File: src/rtl/iq_satrnd_pkg.sv
// Shared definitions for the I/Q saturate/round scheduler.
// Contents: default datapath widths, saturation counter width and the ID-width helpers used
// to size requester indices.
package iq_satrnd_pkg;

  localparam int unsigned DEF_IN_SIZE    = 32;
  localparam int unsigned DEF_TRUNC_SIZE = 15;
  localparam int unsigned DEF_OUT_SIZE   = 16;
  localparam int unsigned SAT_CNT_W      = 16;

  // Ceiling log2; clog2(1) = 0.
  function automatic int unsigned clog2(input int unsigned n);
    int unsigned r;
    r = 0;
    while ((32'd1 << r) < n) begin
      r++;
    end
    return r;
  endfunction

  // Requester ID width, never narrower than one bit.
  function automatic int unsigned id_width(input int unsigned n);
    return (clog2(n) > 0) ? clog2(n) : 1;
  endfunction

endpackage

File: src/rtl/iq_satrnd_sched_sat_rnd.sv
// Dual-channel (I/Q) round-half-up and saturate unit, purely combinational.
// Ports:
//   in_i_i / in_q_i   signed IN_SIZE-bit I and Q samples
//   out_i_o / out_q_o signed OUT_SIZE-bit results: TRUNC_SIZE LSBs dropped with half-up
//                     rounding, then clamped to the OUT_SIZE range
module iq_satrnd_sched_sat_rnd #(
  parameter int unsigned IN_SIZE    = 32,
  parameter int unsigned TRUNC_SIZE = 15,
  parameter int unsigned OUT_SIZE   = 16
) (
  input  logic [IN_SIZE-1:0]  in_i_i,
  input  logic [IN_SIZE-1:0]  in_q_i,
  output logic [OUT_SIZE-1:0] out_i_o,
  output logic [OUT_SIZE-1:0] out_q_o
);

  // One extra bit so the rounding carry can never overflow t.
  localparam int unsigned TW = IN_SIZE - TRUNC_SIZE + 1;

  logic [1:0][IN_SIZE-1:0]  din;
  logic [1:0][OUT_SIZE-1:0] dout;

  assign din     = {in_q_i, in_i_i};
  assign out_i_o = dout[0];
  assign out_q_o = dout[1];

  for (genvar c = 0; c < 2; c++) begin : g_ch
    logic          rnd;
    logic [TW-1:0] t;

    if (TRUNC_SIZE > 0) begin : g_rnd
      assign rnd = din[c][TRUNC_SIZE-1];
    end else begin : g_nornd
      assign rnd = 1'b0;
    end

    assign t = {din[c][IN_SIZE-1], din[c][IN_SIZE-1:TRUNC_SIZE]} + TW'(rnd);

    if (TW > OUT_SIZE) begin : g_sat
      logic [TW-OUT_SIZE:0] hi;
      logic                 ovf;
      // In range only when every bit from OUT_SIZE-1 upward matches the sign.
      assign hi      = t[TW-1:OUT_SIZE-1];
      assign ovf     = ~((&hi) | ~(|hi));
      assign dout[c] = ovf ? {t[TW-1], {(OUT_SIZE-1){~t[TW-1]}}} : t[OUT_SIZE-1:0];
    end else begin : g_ext
      assign dout[c] = OUT_SIZE'($signed(t));
    end
  end

  // Bits below the rounding position do not affect the result.
  logic unused_lsb;
  assign unused_lsb = ^{in_i_i, in_q_i};

endmodule

File: src/rtl/iq_satrnd_sched.sv
// Round-robin scheduler sharing one I/Q saturate/round datapath among NUM_REQ requesters.
// Pipeline: combinational pick -> stage A (captured I/Q/ID) -> sat_rnd -> stage B (outputs).
// Ports:
//   clk, reset             clock, synchronous active-high reset
//   req_valid/req_ready    per-requester handshake; req_ready is one-hot or zero
//   req_i/req_q            packed requester samples, requester k at [k*IN_SIZE +: IN_SIZE]
//   req_en                 static mask; masked requesters are never granted
//   out_valid/out_ready    result handshake
//   out_i/out_q            rounded/saturated result, out_id source requester
//   out_sat                I or Q of this result saturated
//   sat_cnt_sel/_clr, sat_cnt  per-requester saturation counters, present only when
//                          IQ_SATRND_SAT_CNT_EN is defined; otherwise sat_cnt reads 0
module iq_satrnd_sched
  import iq_satrnd_pkg::*;
#(
  parameter int unsigned  NUM_REQ    = 4,
  parameter int unsigned  IN_SIZE    = DEF_IN_SIZE,
  parameter int unsigned  TRUNC_SIZE = DEF_TRUNC_SIZE,
  parameter int unsigned  OUT_SIZE   = DEF_OUT_SIZE,
  localparam int unsigned ID_W       = id_width(NUM_REQ)
) (
  input  logic                       clk,
  input  logic                       reset,
  input  logic [NUM_REQ-1:0]         req_valid,
  output logic [NUM_REQ-1:0]         req_ready,
  input  logic [NUM_REQ*IN_SIZE-1:0] req_i,
  input  logic [NUM_REQ*IN_SIZE-1:0] req_q,
  input  logic [NUM_REQ-1:0]         req_en,
  output logic                       out_valid,
  input  logic                       out_ready,
  output logic [OUT_SIZE-1:0]        out_i,
  output logic [OUT_SIZE-1:0]        out_q,
  output logic [ID_W-1:0]            out_id,
  output logic                       out_sat,
  input  logic [ID_W-1:0]            sat_cnt_sel,
  input  logic                       sat_cnt_clr,
  output logic [SAT_CNT_W-1:0]       sat_cnt
);

  localparam int unsigned TW = IN_SIZE - TRUNC_SIZE + 1;
  localparam int unsigned CW = (TW > OUT_SIZE) ? TW : OUT_SIZE;

  logic [NUM_REQ-1:0]  eligible;
  logic                grant_found;
  logic [ID_W-1:0]     grant_idx;
  logic [NUM_REQ-1:0]  req_ready_w;
  logic [IN_SIZE-1:0]  sel_i, sel_q;
  logic                b_load, a_accept, xfer;

  logic [ID_W-1:0]     ptr_q, ptr_d;
  logic                a_valid_q;
  logic [IN_SIZE-1:0]  a_i_q, a_q_q;
  logic [ID_W-1:0]     a_id_q;

  logic                out_valid_q;
  logic [OUT_SIZE-1:0] out_i_q, out_q_q;
  logic [ID_W-1:0]     out_id_q;
  logic                out_sat_q;

  logic [OUT_SIZE-1:0] rs_i, rs_q;
  logic [1:0]          sat_ch;

  assign eligible = req_valid & req_en;
  assign b_load   = ~out_valid_q | out_ready;
  // Stage A takes a new sample when empty or when it is draining into stage B this cycle.
  assign a_accept = (~a_valid_q | b_load) & ~reset;
  assign xfer     = grant_found & a_accept;

  // First eligible requester at or after the pointer, wrapping.
  always_comb begin : p_pick
    logic [ID_W-1:0] idx_w;
    grant_found = 1'b0;
    grant_idx   = '0;
    idx_w       = '0;
    for (int unsigned k = 0; k < NUM_REQ; k++) begin
      idx_w = ID_W'((32'(ptr_q) + k) % NUM_REQ);
      if (!grant_found && eligible[idx_w]) begin
        grant_found = 1'b1;
        grant_idx   = idx_w;
      end
    end
  end

  always_comb begin
    req_ready_w = '0;
    if (xfer) begin
      req_ready_w[grant_idx] = 1'b1;
    end
    ptr_d = ptr_q;
    if (xfer) begin
      ptr_d = (grant_idx == ID_W'(NUM_REQ - 1)) ? '0 : grant_idx + 1'b1;
    end
  end

  always_comb begin
    sel_i = '0;
    sel_q = '0;
    for (int unsigned k = 0; k < NUM_REQ; k++) begin
      if (grant_idx == ID_W'(k)) begin
        sel_i = req_i[k*IN_SIZE +: IN_SIZE];
        sel_q = req_q[k*IN_SIZE +: IN_SIZE];
      end
    end
  end

  iq_satrnd_sched_sat_rnd #(
    .IN_SIZE    (IN_SIZE),
    .TRUNC_SIZE (TRUNC_SIZE),
    .OUT_SIZE   (OUT_SIZE)
  ) u_sat_rnd (
    .in_i_i  (a_i_q),
    .in_q_i  (a_q_q),
    .out_i_o (rs_i),
    .out_q_o (rs_q)
  );

  // Saturation flag: the narrowed result no longer equals the rounded value t.
  logic [1:0][IN_SIZE-1:0]  a_vec;
  logic [1:0][OUT_SIZE-1:0] rs_vec;
  assign a_vec  = {a_q_q, a_i_q};
  assign rs_vec = {rs_q, rs_i};

  for (genvar c = 0; c < 2; c++) begin : g_satchk
    logic          rnd;
    logic [TW-1:0] t;
    if (TRUNC_SIZE > 0) begin : g_rnd
      assign rnd = a_vec[c][TRUNC_SIZE-1];
    end else begin : g_nornd
      assign rnd = 1'b0;
    end
    assign t         = {a_vec[c][IN_SIZE-1], a_vec[c][IN_SIZE-1:TRUNC_SIZE]} + TW'(rnd);
    assign sat_ch[c] = CW'($signed(t)) != CW'($signed(rs_vec[c]));
  end

  always_ff @(posedge clk) begin
    if (reset) begin
      ptr_q       <= '0;
      a_valid_q   <= 1'b0;
      a_i_q       <= '0;
      a_q_q       <= '0;
      a_id_q      <= '0;
      out_valid_q <= 1'b0;
      out_i_q     <= '0;
      out_q_q     <= '0;
      out_id_q    <= '0;
      out_sat_q   <= 1'b0;
    end else begin
      ptr_q <= ptr_d;
      if (xfer) begin
        a_valid_q <= 1'b1;
        a_i_q     <= sel_i;
        a_q_q     <= sel_q;
        a_id_q    <= grant_idx;
      end else if (b_load) begin
        a_valid_q <= 1'b0;
      end
      if (b_load) begin
        out_valid_q <= a_valid_q;
        out_i_q     <= rs_i;
        out_q_q     <= rs_q;
        out_id_q    <= a_id_q;
        out_sat_q   <= |sat_ch;
      end
    end
  end

  assign req_ready = req_ready_w;
  assign out_valid = out_valid_q;
  assign out_i     = out_i_q;
  assign out_q     = out_q_q;
  assign out_id    = out_id_q;
  assign out_sat   = out_sat_q;

`ifdef IQ_SATRND_SAT_CNT_EN
  logic [NUM_REQ-1:0][SAT_CNT_W-1:0] cnt_q, cnt_d;
  logic [SAT_CNT_W-1:0]              sat_cnt_q, sat_cnt_d;

  always_comb begin
    cnt_d     = cnt_q;
    sat_cnt_d = '0;
    for (int unsigned k = 0; k < NUM_REQ; k++) begin
      if (sat_cnt_clr) begin
        cnt_d[k] = '0;
      end else if (out_valid_q && out_ready && out_sat_q && (out_id_q == ID_W'(k)) &&
                   (cnt_q[k] != '1)) begin
        cnt_d[k] = cnt_q[k] + 1'b1;
      end
      if (sat_cnt_sel == ID_W'(k)) begin
        sat_cnt_d = cnt_q[k];
      end
    end
  end

  always_ff @(posedge clk) begin
    if (reset) begin
      cnt_q     <= '0;
      sat_cnt_q <= '0;
    end else begin
      cnt_q     <= cnt_d;
      sat_cnt_q <= sat_cnt_d;
    end
  end

  assign sat_cnt = sat_cnt_q;
`else
  assign sat_cnt = '0;

  logic unused_cnt;
  assign unused_cnt = ^{sat_cnt_sel, sat_cnt_clr};
`endif

endmodule

File: config.mk
export PLATFORM = asap7
export DESIGN_NAME = iq_satrnd_sched
export DESIGN_NICKNAME = d
export VERILOG_FILES = /design/src/rtl/iq_satrnd_pkg.sv /design/src/rtl/iq_satrnd_sched_sat_rnd.sv /design/src/rtl/iq_satrnd_sched.sv
export SDC_FILE = /design/constraint.sdc
export NUM_CORES = 1
export LEC_CHECK = 0
export BUFFER_PORTS_ARGS = -buffer_cell BUFx2_ASAP7_75t_R
export CORE_ASPECT_RATIO = 1.25
export CORE_MARGIN = 1
export CORE_UTILIZATION = 29
export CORNER = BC
export DETAILED_ROUTE_END_ITERATION = 10
export GPL_ROUTABILITY_DRIVEN = 0
export PLACE_DENSITY_LB_ADDON = 0.1
export SYNTH_ARGS = -nofsm -noshare
export SYNTH_HDL_FRONTEND = slang
export SYNTH_SLANG_ARGS = --single-unit
File: constraint.sdc
# times in ps, capacitances in fF
create_clock -name clk -period 280 [get_ports clk]
set_input_delay 56 -clock clk [delete_from_list [all_inputs] [get_ports clk]]
set_output_delay 56 -clock clk [all_outputs]
set_load 1 [all_outputs]
==> results.json, run 1 <==
{
  "p_leak_nw": 65.1,
  "slowest_stage": "DFFHQNx2",
  "ioPinCount": 326,
  "clockPowerShare_pct": 17.4,
  "avgSynthCellArea_sq_um": 0.114,
  "status": "finished clean",
  "min_period_over_period_pct": 97.1,
  "synthCells": 721,
  "route.detailed.drc": 0,
  "cts.sinks": 77,
  "internal-power_mw": 1.05,
  "htree_levels": 3,
  "clock-root-buffer": "BUFx4",
  "worstSkewPairLatency_ps": 48,
  "grt_overflow": 0,
  "antenna_left": 0,
  "route.m4.wl_um": 244,
  "drt_iter0_drc": 178,
  "vias": 7062,
  "final_cell_area_sq_um": 98.7,
  "p_per_area_nw_per_um2": 16100,
  "multi_input_area_sq_um": 49.7,
  "crit_arrival_ps": 216,
  "cpMostUsedCell": "AND3x1",
  "ys_ff_latch": 77,
  "routed-wl-m3_um": 991,
  "grt_first_pass_wirelength_mm": 3.70,
  "placed_cell_area_sq_um": 96.5,
  "ctsHoldBuffers": 0,
  "finalHoldViolCount": 0,
  "max-vdd-ir-drop_mv": 2.84,
  "die_w_um": 17.0,
  "synth-seq-area-share_pct": 27.4,
  "cp_slowest_stage_delay_ps": 52,
  "critPathKind": "reg -> out",
  "clockBufferDepth": 2,
  "maxCapViolCount": 0,
  "pwr-share-comb_pct": 44.7,
  "cp_cell_sequence": "AND3x1 > AO21x1 > AO21x2 > NAND2x1 > AND3x1 > BUFx2",
  "most-common-layout-cells": "BUFx2, AND3x1, OA211x2",
  "worst_slew_pin_slew_ps": 130,
  "start_util_pct": 29.4,
  "max-slew-margin-rel_pct": 59.4,
  "sw_frac_of_total_pct": 33.9,
  "layout_commonest_cell": "BUFx2",
  "fin_crit_ps": 272,
  "port_buffers": 194,
  "routedWlPerCell_um": 2.40,
  "cts_tree": "done",
  "hp-class": "in -> reg",
  "std_cell_rows": 69,
  "drive_gt1_share_pct": 52.9,
  "grt_pass1_vias": 6760,
  "ys_types": 30,
  "syn2layout_area_growth_pct": 20.6,
  "fill_cells": 1564,
  "p_seq_share_pct": 37.9,
  "grt_max_degree": 75,
  "maxSlewViolCount": 0,
  "final-setup-viol-count": 0,
  "cp_data_required_time_ps": 224,
  "cp_max_fo": 6,
  "wl_mm": 2.47,
  "die_y_um": 20.8,
  "wl_m2_mm": 1.02,
  "synth_warnings": 1,
  "die_area_sq_um": 354,
  "num-nets-final": 1154,
  "num_antenna_cells": 0,
  "cts.clk_slew.worst_paths_ps": 17,
  "cp-start-kind": "register",
  "dp.cells": 1005,
  "clock_skew_ps": 2.69,
  "grt_usage_pct": 8.38,
  "fin_cells": 1026,
  "cp-end-kind": "output pin",
  "syn_area_sq_um": 81.9,
  "post-dp-hpwl_mm": 1.83,
  "switchingPower_mw": 0.539,
  "fmax_mhz": 3680,
  "core_sq_um": 279,
  "regArea_sq_um": 22.5,
  "drtPass1Iterations": 5,
  "rsz0062_at_grt": "yes",
  "via_per_inst": 6.88,
  "numCtsBuffers": 9,
  "tns_ps": 0
}
==> repair_timing <==
action                     in CTS  in global routing
gates resized for setup         2                  3
pin swaps                       1                  2
setup endpoints to repair       4                  3
setup buffers                   3                  3
==> cell families (layout without fill, tap and decap cells) <==
family	Yosys count	in the layout	synth area share, %
other	1	16	0.0534
adder cells (fa/ha/maj)	1	1	0.160
AO/OA/AOI/OAI	240	240	32.1
buffers and inverters	159	311	11.8
XOR/XNOR	22	22	4.31
flip-flops	77	77	27.4
AND/OR/NAND/NOR	221	221	24.2
==> worst max-delay path: cells and delay by family (launching register included) <==
family | cells | cell delay, ps
buf+inv | 1 | 16
flops | 1 | 52
simple gates | 3 | 56
compound gates | 2 | 42
==> path summary, 6_finish.rpt <==
kind              startpoint           end  slack [ps]  cells past startpoint
hold / removal         reset     out_valid          20                      2
setup / recovery    ptr_q[0]  req_ready[1]           8                      6
setup reg to reg   a_q_q[17]      out_q[3]          16                      6
hold reg to reg    a_valid_q     out_valid          40                      1
==> cells in the mapped netlist, drive strengths merged <==
master,number,share of area (%)
AND3,124,13
NAND2,15,1.6
DFFHQN,77,27
OR5,2,0.29
MAJ,1,0.16
OAI21,23,3.3
AO32,1,0.14
AO21,18,1.9
OA211,99,14
NOR2,3,0.32
OR4,8,1.0
OR2,5,0.53
AND2,7,0.75
OA21,92,11
AND4,2,0.25
TIELO,1,0.053
NOR3,1,0.20
AOI22,1,0.18
XNOR2,20,3.9
INV,77,4.1
AOI21,4,0.57
AOI221,1,0.25
OR3,54,5.9
AO22,1,0.16
BUF,82,7.7
XOR2,2,0.39
==> metal layers <==
layer	up-vias	part of all wire, %	GRT usage [%]
M1	2866	-	-
M3	392	40	13.5
M6	0	0	0
M7	-	0	0
M2	3655	41	19.7
M4	149	9.9	3.68
M5	0	8.5	4.97
==> layout make-up <==
class                           instances  share of cell area [%]
Multi-Input combinational cell        484                    50.3
Sequential cell                        77                    22.8
Timing Repair Buffer                  219                    17.0
Tap cell                              138                    4.08
Inverter                               77                    3.44
Clock buffer                           15                    1.67
Tie cell                               16                   0.709
==> registers in the layout, indices dropped and copies added (netlist names) <==
signal / count
out_valid: 1
a_q_q: 18
out_sat: 1
ptr_q: 2
a_i_q: 18
a_id_q: 2
a_valid_q: 1
out_q: 16
out_id: 2
out_i: 16
==> through the flow <==
step	hold slack (ps)	total power [mW]	setup WS, ps	util (%)
2_1_floorplan	38.1	1.19	34.1	-
3_3_place_gp	39.8	1.33	19.7	34.6
3_5_place_dp	40.2	1.33	19.4	34.6
4_1_cts	17.2	1.60	3.31	35.3
5_1_grt	16.5	1.66	-2.75	35.4
6_report	19.6	1.59	7.99	35.4
==> power by group through the flow <==
stage / Sequential (mW) / Clock (mW) / Combinational (mW)
after global placement: 0.620 / 0 / 0.705
after global routing: 0.609 / 0.298 / 0.752
after floorplan: 0.610 / 0 / 0.583
final: 0.604 / 0.276 / 0.712
after CTS: 0.605 / 0.284 / 0.713
after detailed placement: 0.621 / 0 / 0.706
No activity file was read; power rests on OpenSTA's default activity.
==> run 2: changes to the inputs <==
--- a/config.mk
+++ b/config.mk
@@ -12,6 +12,7 @@
 export CORNER = BC
 export DETAILED_ROUTE_END_ITERATION = 10
 export GPL_ROUTABILITY_DRIVEN = 0
+export GPL_TIMING_DRIVEN = 0
 export PLACE_DENSITY_LB_ADDON = 0.1
 export SYNTH_ARGS = -nofsm -noshare
 export SYNTH_HDL_FRONTEND = slang
==> results.json, run 2 (same netlist as run 1, synthesis figures left out) <==
{
  "internal-power_mw": 1.23,
  "grt_pass1_vias": 7039,
  "layout_commonest_cell": "BUFx2",
  "via_per_inst": 6.80,
  "route.detailed.drc": 0,
  "crit_arrival_ps": 227,
  "htree_levels": 3,
  "worstSkewPairLatency_ps": 50,
  "post-dp-hpwl_mm": 2.18,
  "antenna_left": 0,
  "clockPowerShare_pct": 24.8,
  "most-common-layout-cells": "BUFx2, AND3x1, OA211x2",
  "cp_slowest_stage_delay_ps": 54,
  "fin_crit_ps": 283,
  "violations": "negative setup slack",
  "p_seq_share_pct": 33.3,
  "pwr-share-comb_pct": 41.9,
  "start_util_pct": 29.4,
  "ctsHoldBuffers": 0,
  "worst_slew_pin_slew_ps": 68.1,
  "preCtsSetupSlack_ps": 2.51,
  "routedWlPerCell_um": 2.40,
  "std_cell_rows": 69,
  "power_mw": 1.81,
  "fin_cells": 1091,
  "reg.largest.list": "a_i_q x18, a_q_q x18",
  "tns_ps": -3.51,
  "multi_input_area_sq_um": 49.8,
  "final-setup-viol-count": 2,
  "numCtsBuffers": 9,
  "hp-class": "in -> reg",
  "die_w_um": 17.0,
  "grt_overflow": 0,
  "die_area_sq_um": 354,
  "cp_max_fo": 6,
  "clock_skew_ps": 4.43,
  "fmax_mhz": 3540,
  "cts.sinks": 77,
  "drive_gt1_share_pct": 56.0,
  "rsz0062_at_grt": "yes",
  "fill_cells": 1569,
  "cts_tree": "done",
  "grt_max_degree": 15,
  "max-vdd-ir-drop_mv": 4.89,
  "maxCapViolCount": 0,
  "p_leak_nw": 70.0,
  "grt_usage_pct": 8.79,
  "cts.clk_slew.worst_paths_ps": 20,
  "core_sq_um": 279,
  "grt_first_pass_wirelength_mm": 3.85,
  "fin_ws_ps": -2.87,
  "regToRegSetupSlack_ps": 23,
  "wl_mm": 2.62,
  "num_antenna_cells": 0,
  "p_per_area_nw_per_um2": 17300,
  "cp_cell_sequence": "XNOR2x2 > NAND2x1 > AO21x1 > BUFx6f > AND2x4 > AND3x1 > BUFx3",
  "die_y_um": 20.8,
  "dp.cells": 1068,
  "clockBufferDepth": 2,
  "ioPinCount": 326,
  "max-slew-margin-rel_pct": 78.7,
  "critPathKind": "reg -> out",
  "port_buffers": 194,
  "cp_data_required_time_ps": 224,
  "vias": 7414,
  "cp-end-kind": "output pin",
  "status": "finished with violations",
  "slowest_stage": "DFFHQNx2",
  "cp-start-kind": "register",
  "finalHoldViolCount": 0,
  "drtPass1Iterations": 4,
  "num-nets-final": 1218,
  "switchingPower_mw": 0.583,
  "clock-root-buffer": "BUFx4",
  "syn2layout_area_growth_pct": 28.0,
  "drt_iter0_drc": 155,
  "sw_frac_of_total_pct": 32.2,
  "regArea_sq_um": 22.5,
  "maxSlewViolCount": 0,
  "min_period_over_period_pct": 101
}
## run 2: cell types whose count changed in the layout (fill, tap and decap cells not counted), moves of 2 or more
cell / delta
BUFx3: -4
BUFx24: +4
BUFx4f: -2
BUFx6f: -4
BUFx2: +69
## run 2: final cells by class
class                      count  area share [%]
multi-input combinational    484            47.6
clock inverter                 2           0.209
buffer                        82            6.24
clock buffer                  14            2.66
timing repair buffer         201            14.1
tie                           16           0.668
sequential                    77            21.5
tap                          138            3.84
inverter                      77            3.24
## run 2: worst max-delay path: cells and delay by family, from the launching register on
kind,cells,cell delay [ps]
simple gates,3,45
compound gates,1,18
flops,1,54
xor+xnor,1,29
buf+inv,2,30
## run 2: metrics by stage
step	hold WS, ps	utilization (%)	instance area (sq um)
after floorplan	38.1	-	82.5
after global placement	40.2	36.1	101
after detailed placement	40.5	36.1	101
after CTS	15.7	37.5	104
after global routing	15.0	37.6	105
final	17.3	37.6	105
## run 2: what timing repair did
action	4_1_cts	5_1_grt
pin swaps	4	1
setup buffers	4	3
endpoints found under the setup margin	4	4
resized for setup	16	4
gates cloned	0	0
## run 2: power by group through the flow
stage / Sequential, mW / Clock, mW / Combinational (mW)
finish: 0.601 / 0.449 / 0.758
global route: 0.607 / 0.464 / 0.797
CTS: 0.602 / 0.454 / 0.759
detailed placement: 0.619 / 0 / 0.745
global placement: 0.618 / 0 / 0.745
floorplan: 0.610 / 0 / 0.583
## run 2: final timing paths
path                  start            to  cells past startpoint
setup reg to reg  a_q_q[17]      out_q[8]                      7
setup / recovery   ptr_q[0]  req_ready[2]                      7
hold / removal        reset     out_valid                      2
hold reg to reg   a_valid_q     out_valid                      1
## run 2: per-layer routing
| layer | up-vias | track usage (%) | routed length, um |
|---|---|---|---|
| M1 | 2995 | - | - |
| M2 | 3876 | 19.7 | 1060 |
| M3 | 396 | 16.4 | 1170 |
| M4 | 145 | 3.27 | 221 |
| M5 | 2 | 3.85 | 169 |
| M6 | 0 | 0 | 0 |
| M7 | - | 0 | 0 |
==> run 3: changes to the inputs <==
--- a/config.mk
+++ b/config.mk
@@ -5,6 +5,7 @@
 export SDC_FILE = /design/constraint.sdc
 export NUM_CORES = 1
 export LEC_CHECK = 0
+export ABC_AREA = 1
 export BUFFER_PORTS_ARGS = -buffer_cell BUFx2_ASAP7_75t_R
 export CORE_ASPECT_RATIO = 1.25
 export CORE_MARGIN = 1
==> results.json, run 3 <==
{
  "via_per_inst": 6.09,
  "synth_async_sr_flop_share_pct": 0,
  "antenna_left": 0,
  "synth.most_common_cell": "NAND3x1",
  "violations": "negative setup slack",
  "max-slew-margin-rel_pct": 80.0,
  "clock-root-buffer": "BUFx4",
  "maxCapViolCount": 0,
  "min_period_over_period_pct": 122,
  "wl_m2_mm": 1.14,
  "preCtsSetupSlack_ps": -50.1,
  "most-common-layout-cells": "BUFx2, NAND2x1, NAND3x1",
  "fin_cells": 1231,
  "worstSkewPairLatency_ps": 49,
  "die_y_um": 22.7,
  "route.detailed.drc": 0,
  "routedWlPerCell_um": 2.33,
  "final_util_pct": 38.7,
  "synth_area_leaders": "NAND3x1, DFFHQNx1, NAND2x1",
  "fin_ws_ps": -61.6,
  "worst_slew_pin_slew_ps": 63.9,
  "syn2layout_area_growth_pct": 31.7,
  "critPathKind": "reg -> out",
  "drt_iter0_drc": 73,
  "routed-wl-m3_mm": 1.36,
  "drive_gt1_share_pct": 38.0,
  "grtUsagem3_pct": 16.2,
  "port_buffers": 194,
  "tns_ps": -1343,
  "grt_max_degree": 16,
  "grt_pass1_vias": 7306,
  "cp-start-kind": "register",
  "hp-class": "in -> reg",
  "reg.largest.list": "a_i_q x18, a_q_q x18",
  "yosys.area.top_type": "NAND3x1",
  "avgSynthCellArea_sq_um": 0.124,
  "grt_most_used_layer": "M2",
  "grt_first_pass_wirelength_mm": 4.16,
  "grt_overflow": 0,
  "ioPinCount": 326,
  "synthCells": 805,
  "maxSlewViolCount": 0,
  "fin_crit_ps": 342,
  "crit_arrival_ps": 286,
  "grt_util_m2_pct": 17.7,
  "num_antenna_cells": 0,
  "post-dp-hpwl_mm": 2.37,
  "htree_levels": 3,
  "synth-main-ff-cell": "DFFHQNx1",
  "numCtsBuffers": 9,
  "cp-end-kind": "output pin",
  "std_cell_rows": 76,
  "wl_mm": 2.87,
  "status": "finished with violations",
  "synthTopCellsByCount": "NAND3x1, NAND2x1, AOI21x1, DFFHQNx1, INVx1",
  "die_w_um": 18.6,
  "vias": 7499,
  "synth-seq-area-share_pct": 22.5,
  "grtUsagem4_pct": 3.41,
  "ys_types": 33,
  "dp.cells": 1166,
  "syn_area_sq_um": 99.8,
  "num-nets-final": 1344,
  "fmax_mhz": 2930,
  "cts.sinks": 77,
  "finalHoldViolCount": 0,
  "grt_usage_pct": 8.16,
  "ys_ff_latch": 77,
  "start_util_pct": 29.4,
  "synth_warnings": 1,
  "die_area_sq_um": 423,
  "clockBufferDepth": 2,
  "clock_skew_ps": 3.94,
  "yosys.area.top_type_share_pct": 23.9,
  "cts_tree": "done",
  "cts.clk_slew.worst_paths_ps": 19,
  "final-setup-viol-count": 40,
  "route.m4.wl_um": 252,
  "drtPass1Iterations": 3,
  "cp_data_required_time_ps": 224,
  "ctsHoldBuffers": 0,
  "layout_commonest_cell": "BUFx2",
  "core_sq_um": 339,
  "rsz0062_at_grt": "yes",
  "cp_max_fo": 5
}
==> run 3: final timing paths <==
| check | start | endpoint | slack, ps | cells past startpoint |
|---|---|---|---|---|
| setup / recovery | ptr_q[0] | req_ready[0] | -62 | 14 |
| hold / removal | req_q[15] | a_q_q[15] | 36 | 5 |
| setup reg to reg | ptr_q[0] | a_q_q[19] | -38 | 20 |
| hold reg to reg | out_q[11] | out_q[11] | 45 | 2 |
==> run 3: routing by layer <==
| layer | vias to the layer above | part of all wire (%) |
|---|---|---|
| M1 | 3132 | - |
| M2 | 3911 | 40 |
| M3 | 348 | 47 |
| M4 | 108 | 8.8 |
| M5 | 0 | 4.1 |
| M6 | 0 | 0 |
| M7 | - | 0 |
==> run 3: timing repair <==
action,in CTS,in global routing
resized for setup,51,56
pin swaps,13,41
setup endpoints to repair,60,70
gates cloned,1,5
setup buffers,19,28
==> run 3: critical path, stage by stage, from the launching register on <==
cell      delay [ps]
DFFHQNx1          46
BUFx6f            19
INVx6              7
AOI21x1           13
NOR2x1            16
NOR2x2            13
INVx2             10
NAND2x2           13
BUFx3             15
NOR3x1             8
NOR2x1            13
BUFx6f            15
BUFx12f           12
AND3x1            17
BUFx3             13
==> run 3: cells by family (layout without fill, tap and decap cells) <==
| group | count (synthesis) | in the layout | share of synthesized area (%) |
|---|---|---|---|
| compound gates | 182 | 182 | 19.9 |
| xor+xnor | 29 | 29 | 4.66 |
| buf+inv | 155 | 414 | 9.86 |
| flops | 77 | 77 | 22.5 |
| other cells | 1 | 16 | 0.0438 |
| simple gates | 361 | 361 | 43.0 |
==> run 3: layout make-up <==
class / instances / area [sq um]
Clock buffer: 13 / 1.41
Fill cell: 1883 / 208
Buffer: 72 / 8.66
Inverter: 80 / 3.63
Sequential cell: 77 / 22.5
Tap cell: 152 / 4.43
Tie cell: 16 / 0.700
Timing Repair Buffer: 246 / 20.9
Multi-Input combinational cell: 572 / 69.0
Clock inverter: 3 / 0.219
==> run 3: per-stage QoR <==
step                      cell area [sq um]  hold slack (ps)
after floorplan                         101             41.9
after global placement                  119             45.3
after detailed placement                119             45.4
after CTS                               124             34.2
after global routing                    131             35.2
final                                   131             36.1
Power of run 3 is left out: the tool's default activity adds up to more than one toggle a clock period on the data nets, which glitch-free logic cannot reach.
